This design was run with modified .lib files in place of the original ASAP7 PDK's. Gate delays, capacitances and power were changed (see the excerpt below), so these are not the results of the original ASAP7. The PDK's .lef, .gds and wire RC files are unchanged.

--- config.mk ---
export PLATFORM = asap7
export DESIGN_NAME = control_unit
export DESIGN_NICKNAME = d
export VERILOG_FILES = /design/src/rtl/control_unit.sv
export SDC_FILE = /design/constraint.sdc
export NUM_CORES = 1
export LEC_CHECK = 0
export BC_NLDM_LIB_FILES = /design/modified/asap7sc7p5t_AO_RVT_FF_nldm_211120.lib /design/modified/asap7sc7p5t_INVBUF_RVT_FF_nldm_220122.lib /design/modified/asap7sc7p5t_OA_RVT_FF_nldm_211120.lib /design/modified/asap7sc7p5t_SIMPLE_RVT_FF_nldm_211120.lib /design/modified/asap7sc7p5t_SEQ_RVT_FF_nldm_220123.lib
export BUFFER_PORTS_ARGS = -buffer_cell BUFx2_ASAP7_75t_R
export CAP_MARGIN = 10
export CORE_MARGIN = 1
export CORE_UTILIZATION = 40
export CORNER = BC
export CTS_BUF_LIST = BUFx2_ASAP7_75t_R
export DETAILED_ROUTE_END_ITERATION = 7
export PLACE_DENSITY_LB_ADDON = 0.05
export SLEW_MARGIN = 30
export SYNTH_ARGS = -nofsm -noshare
export SYNTH_HDL_FRONTEND = slang
export SYNTH_SLANG_ARGS = --single-unit
--- constraint.sdc ---
# times in ps, capacitances in fF
create_clock -name clock -period 255 [get_ports clock]
set_clock_uncertainty 15 [all_clocks]
set_input_delay 38.25 -clock clock [delete_from_list [all_inputs] [get_ports clock]]
set_output_delay 38.25 -clock clock [all_outputs]
set_load 5 [all_outputs]
--- src/rtl/control_unit.sv ---
// control_unit: Moore-style sequencer for an 8-bit accumulator CPU datapath.
// Fetches a one-byte opcode, decodes it, and walks through the execute states
// for that opcode. Every strobe is registered and is a pure function of the
// current state. Optional HALT opcode (8'h10) is enabled by macro CU_HALT_EN.
//
// Ports:
//   clock, reset_n       : rising-edge clock, asynchronous active-low reset
//   ir[7:0], z           : instruction register and zero flag from the datapath
//   we .. Zload          : active-high datapath control strobes
//   ALUS[6:0]            : ALU operation select
//   halted               : processor stopped (always 0 without CU_HALT_EN)
module control_unit (
    input  logic       clock,
    input  logic       reset_n,
    input  logic [7:0] ir,
    input  logic       z,
    output logic       we,
    output logic       MEMbus,
    output logic       BUSmem,
    output logic       ARload,
    output logic       ARinc,
    output logic       PCload,
    output logic       PCinc,
    output logic       PCbus,
    output logic       DRload,
    output logic       DRHbus,
    output logic       DRLbus,
    output logic       TRload,
    output logic       TRbus,
    output logic       IRload,
    output logic       Rload,
    output logic       Rbus,
    output logic       ACload,
    output logic       ACbus,
    output logic       Zload,
    output logic [6:0] ALUS,
    output logic       halted
);

    localparam int unsigned ALUS_W = 7;

    localparam logic [ALUS_W-1:0] ALU_PASS = 7'h00;
    localparam logic [ALUS_W-1:0] ALU_ADD  = 7'h01;
    localparam logic [ALUS_W-1:0] ALU_SUB  = 7'h02;
    localparam logic [ALUS_W-1:0] ALU_INC  = 7'h03;
    localparam logic [ALUS_W-1:0] ALU_CLR  = 7'h04;
    localparam logic [ALUS_W-1:0] ALU_AND  = 7'h05;
    localparam logic [ALUS_W-1:0] ALU_OR   = 7'h06;
    localparam logic [ALUS_W-1:0] ALU_XOR  = 7'h07;
    localparam logic [ALUS_W-1:0] ALU_NOT  = 7'h08;

    typedef enum logic [4:0] {
        IDLE, FETCH1, FETCH2, FETCH3, DECODE,
        A1, A2, A3, L4, L5, S4, S5,
        MVAC1, MOVR1,
        J1, J2, J3, N1, N2,
        ADD1, SUB1, INAC1, CLAC1, AND1, OR1, XOR1, NOT1,
        HALT
    } state_t;

    typedef struct packed {
        logic              we;
        logic              mem_bus;
        logic              bus_mem;
        logic              ar_load;
        logic              ar_inc;
        logic              pc_load;
        logic              pc_inc;
        logic              pc_bus;
        logic              dr_load;
        logic              drh_bus;
        logic              drl_bus;
        logic              tr_load;
        logic              tr_bus;
        logic              ir_load;
        logic              r_load;
        logic              r_bus;
        logic              ac_load;
        logic              ac_bus;
        logic              z_load;
        logic [ALUS_W-1:0] alus;
    } ctrl_t;

    state_t state_q, state_d;
    logic   store_q, store_d;   // remembers STAC vs LDAC across the shared A1..A3
    ctrl_t  ctrl_q, ctrl_d;

    // State, opcode-class flag and output registers.
    always_ff @(posedge clock or negedge reset_n) begin
        if (!reset_n) begin
            state_q <= IDLE;
            store_q <= 1'b0;
            ctrl_q  <= '0;
        end else begin
            state_q <= state_d;
            store_q <= store_d;
            ctrl_q  <= ctrl_d;
        end
    end

    // Next state, then the strobes of that next state so the registered
    // outputs line up exactly with the state register.
    always_comb begin
        state_d = state_q;
        store_d = store_q;
        ctrl_d  = '0;

        case (state_q)
            IDLE:   state_d = FETCH1;
            FETCH1: state_d = FETCH2;
            FETCH2: state_d = FETCH3;
            FETCH3: state_d = DECODE;
            DECODE: begin
                case (ir)
                    8'h01: begin state_d = A1; store_d = 1'b0; end
                    8'h02: begin state_d = A1; store_d = 1'b1; end
                    8'h03: state_d = MVAC1;
                    8'h04: state_d = MOVR1;
                    8'h05: state_d = J1;
                    8'h06: state_d = z ? J1 : N1;
                    8'h07: state_d = z ? N1 : J1;
                    8'h08: state_d = ADD1;
                    8'h09: state_d = SUB1;
                    8'h0A: state_d = INAC1;
                    8'h0B: state_d = CLAC1;
                    8'h0C: state_d = AND1;
                    8'h0D: state_d = OR1;
                    8'h0E: state_d = XOR1;
                    8'h0F: state_d = NOT1;
`ifdef CU_HALT_EN
                    8'h10: state_d = HALT;
`endif
                    default: state_d = FETCH1;
                endcase
            end
            A1:     state_d = A2;
            A2:     state_d = A3;
            A3:     state_d = store_q ? S4 : L4;
            L4:     state_d = L5;
            S4:     state_d = S5;
            J1:     state_d = J2;
            J2:     state_d = J3;
            N1:     state_d = N2;
            HALT:   state_d = HALT;
            default: state_d = FETCH1;
        endcase

        case (state_d)
            FETCH1: begin ctrl_d.pc_bus = 1'b1; ctrl_d.ar_load = 1'b1; end
            FETCH2: begin
                ctrl_d.mem_bus = 1'b1; ctrl_d.dr_load = 1'b1; ctrl_d.pc_inc = 1'b1;
            end
            FETCH3: ctrl_d.ir_load = 1'b1;
            A1: begin
                ctrl_d.mem_bus = 1'b1; ctrl_d.dr_load = 1'b1;
                ctrl_d.pc_inc  = 1'b1; ctrl_d.ar_inc  = 1'b1;
            end
            A2: begin
                ctrl_d.tr_load = 1'b1; ctrl_d.mem_bus = 1'b1;
                ctrl_d.dr_load = 1'b1; ctrl_d.pc_inc  = 1'b1;
            end
            A3: begin
                ctrl_d.drh_bus = 1'b1; ctrl_d.tr_bus = 1'b1; ctrl_d.ar_load = 1'b1;
            end
            L4: begin ctrl_d.mem_bus = 1'b1; ctrl_d.dr_load = 1'b1; end
            L5: begin
                ctrl_d.drl_bus = 1'b1; ctrl_d.ac_load = 1'b1; ctrl_d.alus = ALU_PASS;
            end
            S4: begin ctrl_d.ac_bus = 1'b1; ctrl_d.dr_load = 1'b1; end
            S5: begin
                ctrl_d.drl_bus = 1'b1; ctrl_d.bus_mem = 1'b1; ctrl_d.we = 1'b1;
            end
            MVAC1: begin ctrl_d.ac_bus = 1'b1; ctrl_d.r_load = 1'b1; end
            MOVR1: begin
                ctrl_d.r_bus = 1'b1; ctrl_d.ac_load = 1'b1; ctrl_d.alus = ALU_PASS;
            end
            J1: begin
                ctrl_d.mem_bus = 1'b1; ctrl_d.dr_load = 1'b1; ctrl_d.ar_inc = 1'b1;
            end
            J2: begin
                ctrl_d.tr_load = 1'b1; ctrl_d.mem_bus = 1'b1; ctrl_d.dr_load = 1'b1;
            end
            J3: begin
                ctrl_d.drh_bus = 1'b1; ctrl_d.tr_bus = 1'b1; ctrl_d.pc_load = 1'b1;
            end
            N1, N2: ctrl_d.pc_inc = 1'b1;
            ADD1, SUB1, AND1, OR1, XOR1: begin
                ctrl_d.r_bus  = 1'b1; ctrl_d.ac_load = 1'b1; ctrl_d.z_load = 1'b1;
                case (state_d)
                    ADD1:    ctrl_d.alus = ALU_ADD;
                    SUB1:    ctrl_d.alus = ALU_SUB;
                    AND1:    ctrl_d.alus = ALU_AND;
                    OR1:     ctrl_d.alus = ALU_OR;
                    default: ctrl_d.alus = ALU_XOR;
                endcase
            end
            INAC1: begin ctrl_d.ac_load = 1'b1; ctrl_d.z_load = 1'b1; ctrl_d.alus = ALU_INC; end
            CLAC1: begin ctrl_d.ac_load = 1'b1; ctrl_d.z_load = 1'b1; ctrl_d.alus = ALU_CLR; end
            NOT1:  begin ctrl_d.ac_load = 1'b1; ctrl_d.z_load = 1'b1; ctrl_d.alus = ALU_NOT; end
            default: ctrl_d = '0;
        endcase
    end

    assign we     = ctrl_q.we;
    assign MEMbus = ctrl_q.mem_bus;
    assign BUSmem = ctrl_q.bus_mem;
    assign ARload = ctrl_q.ar_load;
    assign ARinc  = ctrl_q.ar_inc;
    assign PCload = ctrl_q.pc_load;
    assign PCinc  = ctrl_q.pc_inc;
    assign PCbus  = ctrl_q.pc_bus;
    assign DRload = ctrl_q.dr_load;
    assign DRHbus = ctrl_q.drh_bus;
    assign DRLbus = ctrl_q.drl_bus;
    assign TRload = ctrl_q.tr_load;
    assign TRbus  = ctrl_q.tr_bus;
    assign IRload = ctrl_q.ir_load;
    assign Rload  = ctrl_q.r_load;
    assign Rbus   = ctrl_q.r_bus;
    assign ACload = ctrl_q.ac_load;
    assign ACbus  = ctrl_q.ac_bus;
    assign Zload  = ctrl_q.z_load;
    assign ALUS   = ctrl_q.alus;

`ifdef CU_HALT_EN
    logic halted_q;

    // Halt indicator registered alongside the strobes.
    always_ff @(posedge clock or negedge reset_n) begin
        if (!reset_n) halted_q <= 1'b0;
        else          halted_q <= (state_d == HALT);
    end

    assign halted = halted_q;
`else
    assign halted = 1'b0;
`endif

endmodule

--- asap7_excerpts/config.mk ---
# From asap7/config.mk (excerpt)
# The design's config.mk overrides what is set with ?=.
export DONT_USE_CELLS          = *x1p*_ASAP7* *xp*_ASAP7*
export DONT_USE_CELLS          += SDF* ICG*
export IO_PLACER_H             ?= M4
export IO_PLACER_V             ?= M5
export MIN_ROUTING_LAYER       ?= M2
export MIN_CLK_ROUTING_LAYER   ?= M4
export MAX_ROUTING_LAYER       ?= M7
--- asap7_excerpts/tech.lef ---
# From asap7/lef/asap7_tech_1x_201209.lef (excerpt)
LAYER M1
  TYPE ROUTING ;
  DIRECTION VERTICAL ;
  PITCH 0.036 ;
  WIDTH 0.018 ;
END M1
LAYER M2
  TYPE ROUTING ;
  DIRECTION HORIZONTAL ;
  WIDTH 0.018 ;
  PITCH 0.045 0.036 ;
END M2
LAYER M3
  TYPE ROUTING ;
  DIRECTION VERTICAL ;
  PITCH 0.036 ;
  WIDTH 0.018 ;
END M3
LAYER M4
  TYPE ROUTING ;
  DIRECTION HORIZONTAL ;
  PITCH 0.048 ;
  WIDTH 0.024 ;
END M4
LAYER M5
  TYPE ROUTING ;
  DIRECTION VERTICAL ;
  PITCH 0.048 ;
  WIDTH 0.024 ;
END M5
LAYER M6
  TYPE ROUTING ;
  DIRECTION HORIZONTAL ;
  PITCH 0.064 ;
  WIDTH 0.032 ;
END M6
LAYER M7
  TYPE ROUTING ;
  DIRECTION VERTICAL ;
  PITCH 0.064 ;
  WIDTH 0.032 ;
  TYPE ROUTING ;
  DIRECTION VERTICAL ;
END M7
# From asap7/lef/asap7sc7p5t_28_R_1x_220121a.lef (excerpt)
SITE asap7sc7p5t
  CLASS CORE ;
  SIZE 0.054 BY 0.270 ;
END asap7sc7p5t
--- asap7_excerpts/setRC.tcl ---
# From asap7/setRC.tcl (excerpt)
# kohm/um and fF/um, for estimates until the routed wires are extracted.
set_layer_rc -layer M2 -resistance 4.62311E-02 -capacitance 1.84542E-01
set_layer_rc -layer M3 -resistance 3.63251E-02 -capacitance 1.53955E-01
set_layer_rc -layer M4 -resistance 2.03083E-02 -capacitance 1.89434E-01
set_layer_rc -layer M5 -resistance 1.93005E-02 -capacitance 1.71593E-01
set_layer_rc -layer M6 -resistance 1.18619E-02 -capacitance 1.76146E-01
set_layer_rc -layer M7 -resistance 1.25311E-02 -capacitance 1.47030E-01
set_wire_rc -signal -resistance 3.23151E-02 -capacitance 1.73323E-01
set_wire_rc -clock -resistance 5.13971E-02 -capacitance 1.44549E-01
--- asap7_excerpts/modified/cells.lib ---
/* modified .lib (not the original values) */
/* Excerpt of the modified library that the flow read. It holds, for a selection of cell families,
   the type with the most total area after synthesis. It also covers part of the worst setup path
   after layout. Some of that path's arcs have their delay table, with only the index points near
   the path's slews and loads. Where several tables fit an arc's edges, the slowest sets its delay;
   tables that set no delay on this path are left out. The other tables are samples, cut to their
   first index points. All files have the units and conditions of the first. Other cells, attributes
   and tables are omitted. */
/* /design/modified/asap7sc7p5t_AO_RVT_FF_nldm_211120.lib (modified) */
library (asap7sc7p5t_AO_RVT_FF_nldm_211120) {
  delay_model : table_lookup;
  capacitive_load_unit (1,ff);
  leakage_power_unit : "1pW";
  time_unit : "1ps";
  voltage_unit : "1V";
  nom_voltage : 0.77;
  lu_table_template (delay_template_7x7_x1) {
    variable_1 : input_net_transition;
    variable_2 : total_output_net_capacitance;
  }
  cell (AO21x1_ASAP7_75t_R) {
    area : 0.08748;
    leakage_power () {
      value : 103.339;
    }
    pin (Y) {
      direction : output;
      function : "(A1 * A2) + (B)";
    }
    pin (A1) {
      direction : input;
      capacitance : 0.675809;
    }
    pin (A2) {
      direction : input;
      capacitance : 0.691249;
    }
    pin (B) {
      direction : input;
      capacitance : 0.691565;
    }
  }
  cell (AO221x1_ASAP7_75t_R) {
    area : 0.1458;
    pin (Y) {
      direction : output;
      function : "(A1 * A2) + (B1 * B2) + (C)";
      timing () {
        related_pin : "B1";
        timing_sense : positive_unate;
        timing_type : combinational;
        when : "(A1 * !A2 * B2 * !C)";
        cell_rise (delay_template_7x7_x1) {
          index_1 ("5, 10, 20");
          index_2 ("0.72, 1.44");
          values ( \
            "15.4149, 17.7857", \
            "16.6451, 19.0083", \
            "19.1995, 21.5556" \
          );
        }
      }
    }
    pin (A1) {
      direction : input;
      capacitance : 0.571594;
    }
    pin (A2) {
      direction : input;
      capacitance : 0.534331;
    }
    pin (B1) {
      direction : input;
      capacitance : 0.621774;
    }
    pin (B2) {
      direction : input;
      capacitance : 0.585969;
    }
    pin (C) {
      direction : input;
      capacitance : 0.582509;
    }
  }
  cell (AO32x1_ASAP7_75t_R) {
    area : 0.11664;
    pin (Y) {
      direction : output;
      function : "(A1 * A2 * A3) + (B1 * B2)";
      timing () {
        related_pin : "B1";
        timing_sense : positive_unate;
        timing_type : combinational;
        when : "(A1 * A2 * !A3 * B2)";
        cell_rise (delay_template_7x7_x1) {
          index_1 ("10, 20");
          index_2 ("1.44, 2.88");
          values ( \
            "19.1987, 23.4263", \
            "21.6224, 25.8467" \
          );
        }
      }
    }
    pin (A1) {
      direction : input;
      capacitance : 0.605967;
    }
    pin (A2) {
      direction : input;
      capacitance : 0.512013;
    }
    pin (A3) {
      direction : input;
      capacitance : 0.564018;
    }
    pin (B1) {
      direction : input;
      capacitance : 0.529641;
    }
    pin (B2) {
      direction : input;
      capacitance : 0.482967;
    }
  }
}
/* /design/modified/asap7sc7p5t_INVBUF_RVT_FF_nldm_220122.lib (modified) */
library (asap7sc7p5t_INVBUF_RVT_FF_nldm_211120) {
  lu_table_template (delay_template_7x7_x1) {
    variable_1 : input_net_transition;
    variable_2 : total_output_net_capacitance;
  }
  power_lut_template (power_template_7x7_x1) {
    variable_1 : input_transition_time;
    variable_2 : total_output_net_capacitance;
  }
  cell (BUFx2_ASAP7_75t_R) {
    area : 0.0729;
    leakage_power () {
      value : 92.1973;
    }
    pin (Y) {
      direction : output;
      function : "A";
      internal_power () {
        related_pin : "A";
        rise_power (power_template_7x7_x1) {
          index_1 ("5, 10");
          index_2 ("1.44, 2.88, 5.76");
          values ( \
            "0.177993, 0.186115, 0.194737", \
            "0.172665, 0.179738, 0.187945" \
          );
        }
      }
    }
    pin (A) {
      direction : input;
      capacitance : 0.571272;
    }
  }
  cell (BUFx6f_ASAP7_75t_R) {
    area : 0.1458;
    pin (Y) {
      direction : output;
      function : "A";
      timing () {
        related_pin : "A";
        timing_sense : positive_unate;
        timing_type : combinational;
        cell_fall (delay_template_7x7_x1) {
          index_1 ("5, 10, 20, 40");
          index_2 ("2.88, 5.76, 11.52");
          values ( \
            "8.74657, 9.96975, 12.0253", \
            "10.0238, 11.2381, 13.3087", \
            "12.3304, 13.5635, 15.5963", \
            "15.641, 16.9425, 19.0695" \
          );
        }
      }
    }
    pin (A) {
      direction : input;
      capacitance : 1.31983;
    }
  }
  cell (INVx1_ASAP7_75t_R) {
    area : 0.04374;
    leakage_power () {
      value : 30.3331;
    }
    pin (Y) {
      direction : output;
      function : "!A";
      timing () {
        related_pin : "A";
        timing_sense : negative_unate;
        timing_type : combinational;
        cell_rise (delay_template_7x7_x1) {
          index_1 ("5, 10");
          index_2 ("0.72, 1.44");
          values ( \
            "4.68473, 6.46604", \
            "6.01789, 7.98289" \
          );
        }
      }
      internal_power () {
        related_pin : "A";
        rise_power (power_template_7x7_x1) {
          index_1 ("5, 10");
          index_2 ("0.72, 1.44, 2.88");
          values ( \
            "0.174848, 0.180077, 0.184368", \
            "0.168348, 0.171496, 0.174681" \
          );
        }
      }
    }
    pin (A) {
      direction : input;
      capacitance : 0.909342;
    }
  }
}
/* /design/modified/asap7sc7p5t_OA_RVT_FF_nldm_211120.lib (modified) */
library (asap7sc7p5t_OA_RVT_FF_nldm_211120) {
  lu_table_template (delay_template_7x7_x1) {
    variable_1 : input_net_transition;
    variable_2 : total_output_net_capacitance;
  }
  cell (OA211x2_ASAP7_75t_R) {
    area : 0.11664;
    leakage_power () {
      value : 73.6129;
    }
    pin (Y) {
      direction : output;
      function : "(A1 * B * C) + (A2 * B * C)";
      timing () {
        related_pin : "C";
        timing_sense : positive_unate;
        timing_type : combinational;
        when : "(A1 * A2 * B)";
        cell_fall (delay_template_7x7_x1) {
          index_1 ("10, 20, 40");
          index_2 ("1.44, 2.88, 5.76");
          values ( \
            "32.9712, 36.3265, 41.6478", \
            "36.744, 40.105, 45.4089", \
            "44.9029, 48.2662, 53.5549" \
          );
        }
      }
    }
    pin (A1) {
      direction : input;
      capacitance : 0.535754;
    }
    pin (A2) {
      direction : input;
      capacitance : 0.564715;
    }
    pin (B) {
      direction : input;
      capacitance : 0.432647;
    }
    pin (C) {
      direction : input;
      capacitance : 0.442788;
    }
  }
}
/* /design/modified/asap7sc7p5t_SIMPLE_RVT_FF_nldm_211120.lib (modified) */
library (asap7sc7p5t_SIMPLE_RVT_FF_nldm_250407) {
  lu_table_template (delay_template_7x7) {
    variable_1 : input_net_transition;
    variable_2 : total_output_net_capacitance;
  }
  cell (AND2x2_ASAP7_75t_R) {
    area : 0.08748;
    cell_leakage_power : 84.9922;
    leakage_power () {
      value : 84.9922;
    }
    pin (Y) {
      direction : output;
      function : "(A * B)";
      timing () {
        related_pin : "A";
        timing_sense : positive_unate;
        timing_type : combinational;
        cell_rise (delay_template_7x7) {
          index_1 ("5, 10");
          index_2 ("1.44, 2.88, 5.76");
          values ( \
            "14.22, 16.6549, 20.8551", \
            "15.1692, 17.6017, 21.7964" \
          );
        }
      }
    }
    pin (A) {
      direction : input;
      capacitance : 0.503319;
    }
    pin (B) {
      direction : input;
      capacitance : 0.51354;
    }
  }
  cell (NAND2x1_ASAP7_75t_R) {
    area : 0.08748;
    cell_leakage_power : 83.246;
    leakage_power () {
      value : 83.246;
    }
    pin (Y) {
      direction : output;
      function : "(!A) + (!B)";
      timing () {
        related_pin : "A";
        timing_sense : negative_unate;
        timing_type : combinational;
        cell_rise (delay_template_7x7) {
          index_1 ("5, 10");
          index_2 ("0.72, 1.44, 2.88");
          values ( \
            "6.7468, 8.48876, 11.8749", \
            "8.17276, 9.92513, 13.3343" \
          );
        }
      }
    }
    pin (A) {
      direction : input;
      capacitance : 1.4782;
    }
    pin (B) {
      direction : input;
      capacitance : 1.48035;
    }
  }
  cell (NOR2x1_ASAP7_75t_R) {
    area : 0.08748;
    cell_leakage_power : 30.2761;
    leakage_power () {
      value : 30.2761;
    }
    pin (Y) {
      direction : output;
      function : "(!A * !B)";
      timing () {
        related_pin : "A";
        timing_sense : negative_unate;
        timing_type : combinational;
        cell_rise (delay_template_7x7) {
          index_1 ("5, 10");
          index_2 ("0.72, 1.44");
          values ( \
            "6.38392, 8.16131", \
            "7.53061, 9.36473" \
          );
        }
      }
    }
    pin (A) {
      direction : input;
      capacitance : 1.10033;
    }
    pin (B) {
      direction : input;
      capacitance : 1.11523;
    }
  }
  cell (OR4x1_ASAP7_75t_R) {
    area : 0.10206;
    cell_leakage_power : 70.3388;
    leakage_power () {
      value : 70.3388;
    }
    pin (Y) {
      direction : output;
      function : "(A) + (B) + (C) + (D)";
      timing () {
        related_pin : "B";
        timing_sense : positive_unate;
        timing_type : combinational;
        cell_fall (delay_template_7x7) {
          index_1 ("20, 40, 80");
          index_2 ("1.44, 2.88, 5.76");
          values ( \
            "25.8342, 29.926, 36.8234", \
            "29.2807, 33.4344, 40.4252", \
            "34.6223, 38.8798, 46.0123" \
          );
        }
      }
    }
    pin (A) {
      direction : input;
      capacitance : 0.624084;
    }
    pin (B) {
      direction : input;
      capacitance : 0.582963;
    }
    pin (C) {
      direction : input;
      capacitance : 0.581717;
    }
    pin (D) {
      direction : input;
      capacitance : 0.598921;
    }
  }
  cell (TIEHIx1_ASAP7_75t_R) {
    area : 0.04374;
    cell_leakage_power : 0.570798;
    leakage_power () {
      value : 0.570798;
    }
    pin (H) {
      direction : output;
      function : "1";
    }
  }
  cell (XNOR2x2_ASAP7_75t_R) {
    area : 0.16038;
    cell_leakage_power : 162.083;
    leakage_power () {
      value : 162.083;
    }
    pin (Y) {
      direction : output;
      function : "(A * B) + (!A * !B)";
      timing () {
        related_pin : "A";
        timing_sense : non_unate;
        timing_type : combinational;
        cell_rise (delay_template_7x7) {
          index_1 ("5, 10");
          index_2 ("1.44, 2.88");
          values ( \
            "17.4177, 19.3223", \
            "18.3882, 20.2973" \
          );
        }
      }
    }
    pin (A) {
      direction : input;
      capacitance : 1.29869;
    }
    pin (B) {
      direction : input;
      capacitance : 1.21721;
    }
  }
}
/* /design/modified/asap7sc7p5t_SEQ_RVT_FF_nldm_220123.lib (modified) */
library (asap7sc7p5t_SEQ_RVT_FF_nldm_220123) {
  lu_table_template (delay_template_7x7) {
    variable_1 : input_net_transition;
    variable_2 : total_output_net_capacitance;
  }
  power_lut_template (passive_power_template_7x1) {
    variable_1 : input_transition_time;
  }
  cell (DFFASRHQNx1_ASAP7_75t_R) {
    area : 0.37908;
    leakage_power () {
      value : 154.444;
    }
    pin (QN) {
      direction : output;
      function : "IQN";
      timing () {
        related_pin : "CLK";
        timing_sense : non_unate;
        timing_type : rising_edge;
        cell_fall (delay_template_7x7) {
          index_1 ("10, 20, 40");
          index_2 ("2.88, 5.76, 11.52");
          values ( \
            "32.3573, 38.8097, 49.2183", \
            "34.2364, 40.6891, 51.0959", \
            "37.0086, 43.4665, 53.8797" \
          );
        }
      }
    }
    pin (CLK) {
      direction : input;
      capacitance : 0.493089;
      internal_power () {
        when : "(!D * !RESETN * !SETN * !QN)";
        rise_power (passive_power_template_7x1) {
          index_1 ("5, 10, 20");
          values ( \
            "0.444885, 0.438448, 0.432213" \
          );
        }
      }
    }
    pin (D) {
      direction : input;
      capacitance : 0.61096;
    }
    pin (RESETN) {
      direction : input;
      capacitance : 0.786851;
    }
    pin (SETN) {
      direction : input;
      capacitance : 1.14117;
    }
    ff (IQN,IQNN) {
      clear : "!SETN";
      clocked_on : "CLK";
      next_state : "!D";
      preset : "!RESETN";
    }
  }
}
The following results are with the modified .lib, not the original.
# == Cells and area after synthesis, for the excerpt's cell types ==
# synth_cell_usage
cell_type,count,total_area_um2
DFFASRHQNx1,27,10.235
INVx1,37,1.618
BUFx2,17,1.239
AND2x2,14,1.225
AO21x1,11,0.962
OA211x2,7,0.816
NOR2x1,8,0.700
NAND2x1,7,0.612
AO32x1,5,0.583
OR4x1,5,0.510
XNOR2x2,3,0.481
AO221x1,3,0.437
BUFx6f,2,0.292
TIEHIx1,1,0.044
other types (18),59,6.794
total,206,26.550

# == Worst setup path after layout, arc by arc ==
# With extracted wires. A load is pins plus wire; the timer also models wire resistance, so a delay can differ from the table's value at that load.
# layout_path_start
path_kind,register -> register
launch_clock_arrival_ps,28.7
# layout_path_arcs
cell_type,pins,edge_in_out,input_wire_delay_ps,input_slew_ps,fanout,load_fF,cell_delay_ps,t_out_ps
DFFASRHQNx1,CLK -> QN,rise -> fall,0.0,28.2,10,8.76,46.2,74.9
OR4x1,B -> Y,fall -> fall,1.5,39.9,3,3.22,34.1,110.5
OA211x2,C -> Y,fall -> fall,0.3,20.6,1,1.37,36.8,147.6
OA211x2,C -> Y,fall -> fall,0.2,12.6,3,3.58,38.4,186.2
BUFx6f,A -> Y,fall -> fall,0.5,19.5,9,9.20,14.3,201.1
AOI21x1,B -> Y,fall -> rise,0.8,9.5,1,0.58,7.7,209.6
AO32x1,B1 -> Y,rise -> rise,0.0,10.5,3,2.17,21.4,231.0
AO221x1,B1 -> Y,rise -> rise,0.2,17.0,1,0.71,18.4,249.6
# layout_path_end
arrival_time_ps,249.6
t_required_ps,262.7
setup_slack_ps,13.0

The following results are with the modified .lib, not the original.
==> reports/metrics.cfg <==
[outcome]
outcome=completed

[floorplanning]
die_w_um=10.1
die_h_um=10.1
rows=29
core_area_um2=63.4
io_pins=38
initial_core_util=0.419
dieArea_um2=103

[detailed_routing]
vias=1939
vias_per_cell=5.98
wl_per_cell_um=1.55
routed_wl_um=503
wl_m4_um=40
firstDrtPassIters=4
first_iter_violations=80
wirelength_m2_um=204
wl_m3_um=239
drc=0
antenna_left=0

[timing]
tightest_slew_ps=67.6
hold_violations=0
grt_setup_unrepaired=no
fmax_mhz=4130
final.setup.tns_ps=0
slew_headroom=0.789
timing.final.crit_period_ps=242
finalSetupViolations=0
whs_ps=5.06
slew_violations=0
post-route-period-util=0.949

[global_route]
track_usage=0.0625
grt_pass1_vias=1799
grt_max_degree=28
grt-ovfl-total=0
grt_pass1_wl_um=821

[yosys]
synth-main-ff-cell=DFFASRHQNx1
async_flop_share=1.00
synthCells=206
synth_warnings=1
synth_seq_cells=27
avgSynthCellArea_um2=0.129
synth_cell_types=32
seq_area_frac_synth=0.386
synth_area_um2=26.6

[cts]
cts_tree=done
htree_levels=1
cts_buffers=3
clk_pin_slew_ps=29
clk_path_buf_depth=2
insertion_delay_ps=30
postCtsHoldBufs=0
clock_sinks=27
post-cts-setup-buffers=0
cts_resized=0
cts-root-buf=BUFx2

[pwr]
powerDensity_nw_per_um2=29400
finalPower_w=0.000937
ir_drop_mv=6.03
leakagePower_nw=15.4

[layout]
finalInstanceArea_um2=31.9
fillers=372
area_delta_synth_final_pct=20.0
nets=278
antenna_cells=0
drive_gt1_frac=0.338

[worst_setup_path]
slowest_stage=DFFASRHQNx1
slowest_delay_ps=46
start_kind=flip-flop
worstSetupPathType=reg -> reg
critPathCaptureType=flip-flop
cp.arrival_ps=250
ff2ff_path_depth=7
cp_max_fo=10
cp_data_required_time_ps=263
cp_common_cell=OA211x2
path_cells=OR4x1, OA211x2, OA211x2, BUFx6f, AOI21x1, AO32x1, AO221x1

[placement]
gp_congestion=0.528
io_buffers=33
hpwl_um=387
place_area_um2=31.6

[flow_run]
maxCapViolCount=0

[hold_path]
hold_path.class=in -> async

==> cells in the final DEF (no fill, tap or decap), types with 2 or more instances in the layout <==
| cell type | count |
|---|---|
| INVx1 | 37 |
| BUFx2 | 36 |
| DFFASRHQNx1 | 27 |
| TIEHIx1 | 27 |
| AND2x2 | 14 |
| BUFx3 | 14 |
| AND3x1 | 12 |
| AO21x1 | 11 |
| AND4x1 | 10 |
| NOR2x1 | 8 |
| NAND2x1 | 7 |
| OA211x2 | 7 |
| OR4x1 | 5 |
| AOI21x1 | 5 |
| AO32x1 | 5 |
| OR5x1 | 4 |
| OAI21x1 | 4 |
| OA21x2 | 4 |
| TIELOx1 | 4 |
| XNOR2x2 | 3 |
| OR3x1 | 3 |
| AO221x1 | 3 |
| AO211x2 | 3 |
| NOR3x1 | 2 |
| XOR2x2 | 2 |
| INVx3 | 2 |
| OR2x2 | 2 |
==> synth_stat cells, types with 2 or more instances <==
master | instances | area, um2
OR4x1 | 5 | 0.510
AO221x1 | 3 | 0.437
AND3x1 | 12 | 1.05
XOR2x2 | 2 | 0.321
BUFx6f | 2 | 0.292
OA21x2 | 4 | 0.408
NAND2x1 | 7 | 0.612
INVx1 | 37 | 1.62
XNOR2x2 | 3 | 0.481
AO211x2 | 3 | 0.700
NOR2x1 | 8 | 0.700
BUFx2 | 17 | 1.24
AND2x2 | 14 | 1.22
AOI21x1 | 5 | 0.583
BUFx3 | 2 | 0.175
OR2x2 | 2 | 0.175
OR3x1 | 3 | 0.262
DFFASRHQNx1 | 27 | 10.2
NOR3x1 | 2 | 0.321
AO32x1 | 5 | 0.583
AO21x1 | 11 | 0.962
AND4x1 | 10 | 1.02
OAI21x1 | 4 | 0.467
OA211x2 | 7 | 0.816
OR5x1 | 4 | 0.467
==> worst max-delay path, delay by kind of cell, from the launching register on <==
kind,cells,cell delay [ps]
flip-flops,1,46
AO/OA/AOI/OAI,5,123
AND/OR/NAND/NOR,1,34
buffers and inverters,1,14
==> logic make-up after synthesis <==
| kind of cell | after synthesis | share of synthesized area |
|---|---|---|
| xor+xnor | 5 | 0.0302 |
| other cells | 2 | 0.00329 |
| simple gates | 68 | 0.243 |
| buf+inv | 59 | 0.128 |
| flops | 27 | 0.386 |
| compound gates | 45 | 0.210 |
==> layout make-up <==
cell class | count | area [um2] | share of cell area
Clock inverter | 1 | 0.0729 | 0.00229
Tie cell | 31 | 1.36 | 0.0425
Multi-Input combinational cell | 118 | 12.8 | 0.403
Inverter | 38 | 1.69 | 0.0531
Tap cell | 58 | 1.69 | 0.0531
Clock buffer | 3 | 0.219 | 0.00686
Sequential cell | 27 | 10.2 | 0.321
Timing Repair Buffer | 48 | 3.78 | 0.118
==> layer usage <==
metal,vias up,GRT usage,part of all wire
M1,781,-,-
M2,1049,0.144,0.41
M3,89,0.120,0.48
M4,20,0.0191,0.080
M5,0,0.0220,0.034
M6,0,0,0
M7,-,0,0
==> through the flow <==
stage,cells,util,worst slack (ps)
finish,324,0.503,13.0
detailed placement,320,0.498,3.70
global route,324,0.503,6.49
global placement,320,0.498,5.13
floorplan,235,-,6.43
CTS,324,0.503,13.8
==> sequential cells by signal, indices dropped and copies added (netlist names) <==
register	flops
state_q	5
ALUS	4
ACbus	1
ACload	1
ARinc	1
ARload	1
BUSmem	1
DRLbus	1
DRload	1
IRload	1
MEMbus	1
PCbus	1
PCinc	1
PCload	1
Rbus	1
Rload	1
TRbus	1
TRload	1
Zload	1
store_q	1
==> worst paths after layout <==
path,startpoint,endpoint,slack [ps]
max reg2reg,state_q[0]$_DFF_PN0_,DRload$_DFF_PN0_,13
max,state_q[0]$_DFF_PN0_,DRload$_DFF_PN0_,13
min in group clock,ir[1],store_q$_DFFE_PN0P_,10
min,reset_n,state_q[3]$_DFF_PN0_,5
max in group asynchronous,reset_n,ACbus$_DFF_PN0_,205
min reg2reg,state_q[1]$_DFF_PN0_,BUSmem$_DFF_PN0_,27
==> report_power, final <==
part | switching (W) | leakage (nW) | internal, W
logic | 0.000352 | 12.9 | 0.000250
clock network | 0.0000516 | 0.184 | 0.0000153
registers | 0.0000336 | 2.27 | 0.000235
(Power assumes the default switching activity.)
